`config.mk`:
```
export PLATFORM = asap7
export DESIGN_NAME = multicycle_sequencer
export DESIGN_NICKNAME = d
export VERILOG_FILES = /design/src/rtl/multicycle_sequencer.sv
export SDC_FILE = /design/constraint.sdc
export NUM_CORES = 1
export LEC_CHECK = 0
export BUFFER_PORTS_ARGS = -buffer_cell BUFx2_ASAP7_75t_R
export CORE_MARGIN = 2
export CORE_UTILIZATION = 60
export CORNER = BC
export DETAILED_ROUTE_END_ITERATION = 10
export PLACE_DENSITY = 0.94
export SLEW_MARGIN = 20
export SYNTH_ARGS = -nofsm -noshare
export SYNTH_HDL_FRONTEND = slang
export SYNTH_SLANG_ARGS = --single-unit
export TNS_END_PERCENT = 30
```
`constraint.sdc`:
```
# times in ps, capacitances in fF
create_clock -name clk -period 480 [get_ports clk]
set_input_delay 120 -clock clk [delete_from_list [all_inputs] [get_ports clk]]
set_output_delay 120 -clock clk [all_outputs]
set_load 1 [all_outputs]
```
`src/rtl/multicycle_sequencer.sv`:
```
// Multi-cycle control sequencer for the 3-bit-opcode core: steps each instruction through
// FETCH/DECODE/EXEC/MEM/WB, drives datapath strobes, handles memory waits and traps.
module multicycle_sequencer #(
    parameter int MEM_TIMEOUT = 16,
    parameter int CNT_W       = 16
) (
    input  logic             clk,
    input  logic             rst_n,
    input  logic             run,
    input  logic [2:0]       opcode,
    input  logic             mem_ready,
    output logic             pc_write,
    output logic             ir_write,
    output logic             iord,
    output logic             mem_read,
    output logic             mem_write,
    output logic             reg_write,
    output logic             reg_dst,
    output logic             mem_to_reg,
    output logic             alu_src,
    output logic [1:0]       alu_op,
    output logic             jump,
    output logic             busy,
    output logic             done,
    output logic [CNT_W-1:0] instr_count,
    output logic             trap,
    output logic [1:0]       trap_cause
);
    localparam int WAIT_W = (MEM_TIMEOUT > 2) ? $clog2(MEM_TIMEOUT) : 1;

    localparam logic [2:0] OP_NOP  = 3'b000;
    localparam logic [2:0] OP_LW   = 3'b001;
    localparam logic [2:0] OP_SW   = 3'b010;
    localparam logic [2:0] OP_JUMP = 3'b011;
    localparam logic [2:0] OP_ADD  = 3'b100;
    localparam logic [2:0] OP_ADDI = 3'b101;
    localparam logic [2:0] OP_SUB  = 3'b110;
    localparam logic [2:0] OP_ILL  = 3'b111;

    typedef enum logic [2:0] {
        S_IDLE, S_FETCH, S_DECODE, S_EXEC, S_MEM, S_WB, S_TRAP
    } state_t;

    state_t            r_state;
    logic [2:0]        r_op;
    logic [WAIT_W-1:0] r_wait;
    logic [CNT_W-1:0]  r_count;
    logic              r_trap;
    logic [1:0]        r_cause;

    logic [2:0]        w_op;
    logic              w_timeout;
    logic              w_retire;

    // The opcode field is only valid from DECODE on, so DECODE looks at it directly.
    assign w_op      = (r_state == S_DECODE) ? opcode : r_op;
    assign w_timeout = !mem_ready && (r_wait == WAIT_W'(MEM_TIMEOUT - 1));

    always_comb begin
        w_retire = 1'b0;
        case (r_state)
            S_DECODE: w_retire = (opcode == OP_NOP) || (opcode == OP_JUMP);
            S_MEM:    w_retire = mem_ready && (r_op == OP_SW);
            S_WB:     w_retire = 1'b1;
            default:  w_retire = 1'b0;
        endcase
    end

    always_ff @(posedge clk) begin
        if (!rst_n) begin
            r_state <= S_IDLE;
            r_op    <= 3'b000;
            r_wait  <= '0;
            r_count <= '0;
            r_trap  <= 1'b0;
            r_cause <= 2'b00;
        end else begin
            r_wait <= '0;
            if (w_retire) r_count <= r_count + 1'b1;
            case (r_state)
                S_IDLE: if (run) r_state <= S_FETCH;
                S_FETCH: begin
                    if (mem_ready) begin
                        r_state <= S_DECODE;
                    end else if (w_timeout) begin
                        r_state <= S_TRAP;
                        r_trap  <= 1'b1;
                        r_cause <= 2'b10;
                    end else begin
                        r_wait <= r_wait + 1'b1;
                    end
                end
                S_DECODE: begin
                    r_op <= opcode;
                    if (w_retire) begin
                        r_state <= run ? S_FETCH : S_IDLE;
                    end else if (opcode == OP_ILL) begin
                        r_state <= S_TRAP;
                        r_trap  <= 1'b1;
                        r_cause <= 2'b01;
                    end else begin
                        r_state <= S_EXEC;
                    end
                end
                S_EXEC: r_state <= (r_op == OP_LW || r_op == OP_SW) ? S_MEM : S_WB;
                S_MEM: begin
                    if (mem_ready) begin
                        r_state <= (r_op == OP_SW) ? (run ? S_FETCH : S_IDLE) : S_WB;
                    end else if (w_timeout) begin
                        r_state <= S_TRAP;
                        r_trap  <= 1'b1;
                        r_cause <= 2'b10;
                    end else begin
                        r_wait <= r_wait + 1'b1;
                    end
                end
                S_WB:   r_state <= run ? S_FETCH : S_IDLE;
                S_TRAP: r_state <= S_TRAP;
                default: r_state <= S_IDLE;
            endcase
        end
    end

    always_comb begin
        pc_write   = 1'b0;
        ir_write   = 1'b0;
        iord       = 1'b0;
        mem_read   = 1'b0;
        mem_write  = 1'b0;
        reg_write  = 1'b0;
        reg_dst    = 1'b0;
        mem_to_reg = 1'b0;
        alu_src    = 1'b0;
        alu_op     = 2'b00;
        jump       = 1'b0;
        case (r_state)
            S_FETCH: begin
                mem_read = 1'b1;
                ir_write = mem_ready;
                pc_write = mem_ready;
            end
            S_DECODE: if (w_op == OP_JUMP) begin
                pc_write = 1'b1;
                jump     = 1'b1;
                alu_op   = 2'b01;
            end
            S_EXEC: begin
                alu_src = (w_op == OP_LW) || (w_op == OP_SW) || (w_op == OP_ADDI);
                alu_op  = (w_op == OP_ADD || w_op == OP_SUB || w_op == OP_ADDI) ? 2'b10 : 2'b00;
            end
            S_MEM: begin
                iord      = 1'b1;
                alu_src   = 1'b1;
                mem_read  = (w_op == OP_LW);
                mem_write = (w_op == OP_SW);
            end
            S_WB: begin
                reg_write  = 1'b1;
                mem_to_reg = (w_op == OP_LW);
                reg_dst    = (w_op == OP_ADD) || (w_op == OP_SUB);
            end
            default: ;
        endcase
    end

    assign done        = w_retire;
    assign busy        = (r_state != S_IDLE) && (r_state != S_TRAP);
    assign instr_count = r_count;
    assign trap        = r_trap;
    assign trap_cause  = r_cause;
endmodule
```
==> results of run 1 <==
[power by group through the flow]
stage	Combinational (mW)	Clock, mW	Sequential [mW]
floorplan	0.0211	0	0.0974
finish	0.0243	0.0556	0.0958
global placement	0.0240	0	0.0993
global route	0.0254	0.0586	0.0958
detailed placement	0.0242	0	0.0993
CTS	0.0243	0.0559	0.0957
[placed cells by master, fill, tap and decap left out, drive strengths merged]
master	n
AOI211	1
AND2	17
AOI21	3
OR2	4
AND5	6
AO31	1
AO22	1
DFFHQN	29
OR3	10
XNOR2	4
XOR2	1
OA211	5
AO221	2
AOI221	1
OR4	15
AND4	3
OA21	5
AO21	15
OA31	1
BUF	47
OAI21	10
NAND2	6
INV	34
NOR2	8
AND3	22
[metal layers]
metal | GRT usage | up-vias | share of wire
M7 | 0 | - | 0
M3 | 0.113 | 139 | 0.49
M5 | 0.0172 | 0 | 0.035
M1 | - | 815 | -
M2 | 0.119 | 1037 | 0.36
M6 | 0 | 0 | 0
M4 | 0.0270 | 28 | 0.11
[cells by family after synthesis]
kind of cell / Yosys count / synth area share
AOI/OAI and AO/OA: 45 / 0.206
and+or+nand+nor: 91 / 0.332
xor gates and xnor gates: 5 / 0.0317
DFF: 29 / 0.334
buffers and inverters: 44 / 0.0968
[state kept, by name (all words and copies together) (netlist names)]
register and count:
instr_count 16, r_op 3, r_state 3, r_wait 4, trap 1, trap_cause 2
[worst paths after layout]
check                                    from        endpoint  depth (start not counted)
worst min register to register  trap_cause[1]   trap_cause[1]                          2
worst max register to register     r_state[1]  instr_count[3]                          6
worst max-delay path                opcode[0]            done                          6
worst min-delay path            trap_cause[1]   trap_cause[1]                          2
[cell type report]
cell class / count / area (um^2)
tap: 46 / 1.34
clock buffer: 7 / 0.554
inverter: 33 / 1.49
fill: 209 / 10.7
clock inverter: 1 / 0.0729
multi-input combinational: 141 / 14.4
sequential: 29 / 8.46
timing repair buffer: 40 / 2.93
[critical path, cell delays in order]
cell and delay (ps):
BUFx2 15, XNOR2x2 22, AND5x1 36, AOI211x1 17, INVx2 24, BUFx2 20
[metrics by stage]
step / util / area [um^2] / hold slack (ps) / total power [mW]
after global placement: 0.717 / 28.6 / 45.8 / 0.123
after floorplan: - / 25.3 / 44.2 / 0.119
after global routing: 0.733 / 29.2 / 48.1 / 0.180
after CTS: 0.733 / 29.2 / 46.5 / 0.176
after detailed placement: 0.717 / 28.6 / 46.0 / 0.124
final: 0.733 / 29.2 / 46.3 / 0.176
==> summary.md, run 1 <==
| Metric | Value |
|---|---|
| Setup ws final | `~100 ps` |
| CP arrival | `~260 ps` |
| Post-DR wirelength/cell | `1.75 um` |
| Cell with the most instances after synthesis | `INVx1` |
| Synth Warn # | `1` |
| Syn nets | `221` |
| Routed WL | `521 um` |
| Fmax | `2660 MHz` |
| DR vias/cell | `between 6 and 7` |
| Final period util | `0.784` |
| Synthesized area | `~25 um^2` |
| Synth cell count leaders | `INVx1 (31), DFFHQNx1 (29), AND3x1 (22), AND2x2 (17), OR4x1 (15)` |
| Synth cell types | `30` |
| Grt ovf | `0` |
| Internal power | `roughly 130 uW` |
| # setup viols final | `0` |
| R2R Setup Slk | `222 ps` |
| I/O pin cnt | `40` |
| Vias | `2019` |
| P_sw | `48.5 uW` |
| Pin count of the biggest net entering global routing | `25` |
| Initial Utilization | `0.634` |
| Final Slew Violations | `0` |
| Max VDD drop | `2040 uV` |
| Rows | `23` |
| Sequential area share after synthesis | `0.334` |
| Hold Path Class | `register to register` |
| RSZ-0062 raised after global routing | `no` |
| Switching Share | `0.276` |
| Cell leakage power | `roughly 19 nW` |
| Min Tclk post-route | `between 300 and 400 ps` |
| Pre-CTS setup slack | `between 100 and 150 ps` |
| M4 routed WL | `58 um` |
| Flop and latch count out of synthesis | `29` |
| Antenna Cells | `0` |
| Placed cell count | `289` |
| Final Hold Fails | `0` |
| Initial DRC Count | `53` |
| CP startpoint kind | `input pin` |
| Dpl hpwl | `394 um` |
| Layout Nets | `257` |
| Avg Synthesized Cell Area | `0.118 um^2` |
| Clock Power Share | `0.316` |
| Core area | `39.9 um^2` |
| Routed Antenna Nets | `0` |
| Post-route setup TNS | `0 ps` |
| Share of layout cells above drive strength 1 | `0.359` |
| Post-CTS resize count | `0` |
| PwrDens | `between 6000 and 7000 nW/um^2` |
| Worst slew margin | `0.728` |
| Sequential share of power | `0.545` |
| Die width | `10.5 um` |
| MaxCap Viol Count | `0` |
| Clk slew on worst S/H paths | `20 ps` |
| Die area | `approximately 110 um^2` |
| Skew-Pair Late Insertion Delay | `37 ps` |
| Drt pass-1 iters | `4` |
| Post-synth ARST share | `0` |
| Num CTS Buffers | `5` |
| Crit Path Category | `input pin to output port` |
| TritonCTS clock tree | `built` |
| Status | `completed` |
| Post-synth top area share | `0.334` |
| M2 wire length | `190 um` |
| Count of clock tree sinks | `29` |
| PortBufs | `39` |
| Area growth, synth to finish | `15.6%` |
| Wire length on M3 | `253 um` |
| Most used flip-flop cell after synthesis | `DFFHQNx1` |
| # hold bufs at CTS | `0` |
| Vias in the first global route | `1800` |
| Required time of the critical path | `360 ps` |
| Post-Route Skew | `2.81 ps` |
| First-pass GRT wire length | `836 um` |
| H-tree levels | `2` |
| Worst Tran Pin Value | `slightly below 90 ps` |
| Fin cells | `297` |
| Final GP Congestion | `roughly 0.54` |
| CTS root buffer | `BUFx2` |
| Crit-path max FO | `12` |
| Cell taking the most area after synthesis | `DFFHQNx1` |
| Gr usage total | `0.0569` |
| Gate power share | `0.138` |
| Worst Setup End Kind | `output port` |
| Syn Inst Count | `about 210` |
| Die height | `approximately 10 um` |
| Setup Buffers After CTS | `0` |
| DRC violation count after routing | `0` |
| Synth top area cells | `DFFHQNx1 (33%), AND3x1 (7.6%), OR4x1 (6.0%), AND2x2 (5.9%), INVx1 (5.4%)` |
| Clk buf depth | `2` |
(Power assumes the default switching activity.)
==> run 2: changes to the inputs <==
--- a/config.mk
+++ b/config.mk
@@ -7,10 +7,10 @@
 export LEC_CHECK = 0
 export BUFFER_PORTS_ARGS = -buffer_cell BUFx2_ASAP7_75t_R
 export CORE_MARGIN = 2
-export CORE_UTILIZATION = 60
+export CORE_UTILIZATION = 55
 export CORNER = BC
 export DETAILED_ROUTE_END_ITERATION = 10
-export PLACE_DENSITY = 0.94
+export PLACE_DENSITY = 0.88
 export SLEW_MARGIN = 20
 export SYNTH_ARGS = -nofsm -noshare
 export SYNTH_HDL_FRONTEND = slang
==> constraint.sdc (replaced) <==
# times in ps, capacitances in fF
create_clock -name clk -period 390 [get_ports clk]
set_input_delay 97.5 -clock clk [delete_from_list [all_inputs] [get_ports clk]]
set_output_delay 97.5 -clock clk [all_outputs]
set_load 1 [all_outputs]
==> summary.md, run 2 (same netlist as run 1, synthesis figures left out) <==
| Metric | Value |
|---|---|
| Status | `completed` |
| RSZ-0062 raised after global routing | `no` |
| Post-CTS resize count | `0 (unchanged)` |
| Crit Path Category | `register to output port` |
| CP startpoint kind | `register` |
| Hold Path Depth | `2 (unchanged)` |
| Routed Antenna Nets | `0 (unchanged)` |
| Worst Tran Pin Value | `83.0 ps (-4.17 ps)` |
| Pin count of the biggest net entering global routing | `25 (unchanged)` |
| Most frequent CP cell | `AO21x1` |
| DRC violation count after routing | `0 (unchanged)` |
| I/O pin cnt | `40 (unchanged)` |
| CP Buf/Inv Count | `2 (-1)` |
| Cell depth of the worst setup path | `6 (unchanged)` |
| Rows | `24 (+4.3%)` |
| Most frequent cells in the layout | `BUFx2 (45), INVx1 (31), DFFHQNx1 (29)` |
| Routed WL | `517 um (-0.77%)` |
| Share of layout cells above drive strength 1 | `0.359 (unchanged)` |
| FF-to-FF path depth | `6 (unchanged)` |
| CP max stage delay | `66 ps (+29 ps)` |
| Gr usage total | `0.0573 (+0.000422)` |
| DR vias/cell | `6.63 (-2.5%)` |
| Initial Utilization | `0.583 (-0.0509)` |
| MaxCap Viol Count | `0 (unchanged)` |
| Cell leakage power | `18.8 nW (unchanged)` |
| Die height | `10.8 um (+2.8%)` |
| Core area | `43.4 um^2 (+8.7%)` |
| H-tree levels | `2 (unchanged)` |
| Final Slew Violations | `0 (unchanged)` |
| Crit-path max FO | `12 (unchanged)` |
| Area growth, synth to finish | `15.8%` |
| Clk buf depth | `2 (unchanged)` |
| Setup Buffers After CTS | `0 (unchanged)` |
| Top cell family by delay on the critical path | `flip-flops` |
| TritonCTS clock tree | `built` |
| M2 wire length | `194 um (+2.1%)` |
| Required time of the critical path | `293 ps (-68 ps)` |
| Count of clock tree sinks | `29 (unchanged)` |
| Post-DR wirelength/cell | `1.73 um (-1.4%)` |
| Commonest non-fill, non-tap cell in the layout | `BUFx2` |
| Worst slew margin | `0.741 (+0.0130)` |
| Drt pass-1 iters | `3 (-1)` |
| Wire length on M3 | `244 um (-3.6%)` |
| CP arrival | `253 ps (-3 ps)` |
| CTS root buffer | `BUFx2` |
| Die width | `10.8 um (+2.8%)` |
| Worst Setup End Kind | `output port` |
| Final Hold Fails | `0 (unchanged)` |
| Max VDD drop | `1330 uV (-35%)` |
| First-pass GRT wire length | `860 um (+2.9%)` |
| PwrDens | `7370 nW/um^2 (+23%)` |
| Antenna Cells | `0 (unchanged)` |
| Core Util, Final | `0.675 (-0.0575)` |
| Vias | `1981 (-1.9%)` |
| PnR Total Power | `216 uW (+23%)` |
| Hold Path Class | `register to register` |
| Num CTS Buffers | `5 (unchanged)` |
| M4 routed WL | `57 um (-1.7%)` |
| Clk slew on worst S/H paths | `21 ps (about the same)` |
| Slowest CP cell | `DFFHQNx1` |
| # setup viols final | `0 (unchanged)` |
| CP cell instances | `INVx1 -> AND3x1 -> AOI221x1 -> AO21x1 -> AO21x1 -> BUFx2` |
| Final GP Congestion | `0.550 (+2.6%)` |
| Fmax | `roughly 2900 MHz` |
| Post-Route Skew | `2.82 ps (+0.0145 ps)` |
| Die area | `116 um^2 (+5.6%)` |
| Max reg flops | `16 (unchanged)` |
| Grt ovf | `0 (unchanged)` |
| Layout Nets | `257 (unchanged)` |
| # hold bufs at CTS | `0 (unchanged)` |
| PortBufs | `39 (unchanged)` |
| Min Tclk post-route | `350 ps` |
| Initial DRC Count | `76 (+43%)` |
| Final period util | `0.899` |
| Skew-Pair Late Insertion Delay | `37 ps (about the same)` |
| Vias in the first global route | `1852 (+2.9%)` |
| Dpl hpwl | `398 um (+1.1%)` |
| Hold slack | `45.5 ps (-0.855 ps)` |
| Post-route setup TNS | `0 ps (unchanged)` |
-- run 2: cell counts in the layout (fill, tap and decap cells not counted) --
Identical to the previous run, type by type.
-- run 2: power breakdown --
group / switching [mW] / total [mW] / internal [mW]
registers: 0.00393 / 0.118 / 0.114
logic: 0.0151 / 0.0298 / 0.0147
clock network: 0.0403 / 0.0683 / 0.0279
total: 0.0594 / 0.216 / 0.156
-- run 2: worst reg2reg max path: cells and delay by family, from the launching register on --
kind,cells,stage delay (ps)
simple gates,2,78
flops,1,66
compound gates,2,35
buf+inv,2,73
-- run 2: through the flow --
stage / setup slack [ps] / cells / cell area (um^2)
after floorplan: 79.7 / 214 / 25.3
after global placement: 60.6 / 291 / 28.7
after detailed placement: 60.6 / 291 / 28.7
after CTS: 40.0 / 299 / 29.3
after global routing: 27.1 / 299 / 29.3
final: 39.5 / 299 / 29.3
-- run 2: final timing paths --
check,from,endpoint,slack [ps]
worst max-delay path,r_state[1],alu_src,40
worst min-delay path,trap_cause[1],trap_cause[1],45
worst max register to register,r_state[1],instr_count[3],137
worst min register to register,trap_cause[1],trap_cause[1],45
-- run 2: area by class of cell --
class	count	area (um^2)
Multi-Input combinational cell	141	14.4
Fill cell	246	14.1
Sequential cell	29	8.46
Timing Repair Buffer	40	2.93
Inverter	33	1.49
Tap cell	48	1.40
Clock buffer	7	0.554
Clock inverter	1	0.0729
-- run 2: metal layers --
layer | vias to the layer above | part of all wire | global-route usage
M3 | 116 | 0.47 | 0.105
M5 | 0 | 0.039 | 0.0197
M1 | 815 | - | -
M2 | 1021 | 0.38 | 0.126
M7 | - | 0 | 0
M6 | 0 | 0 | 0
M4 | 29 | 0.11 | 0.0294
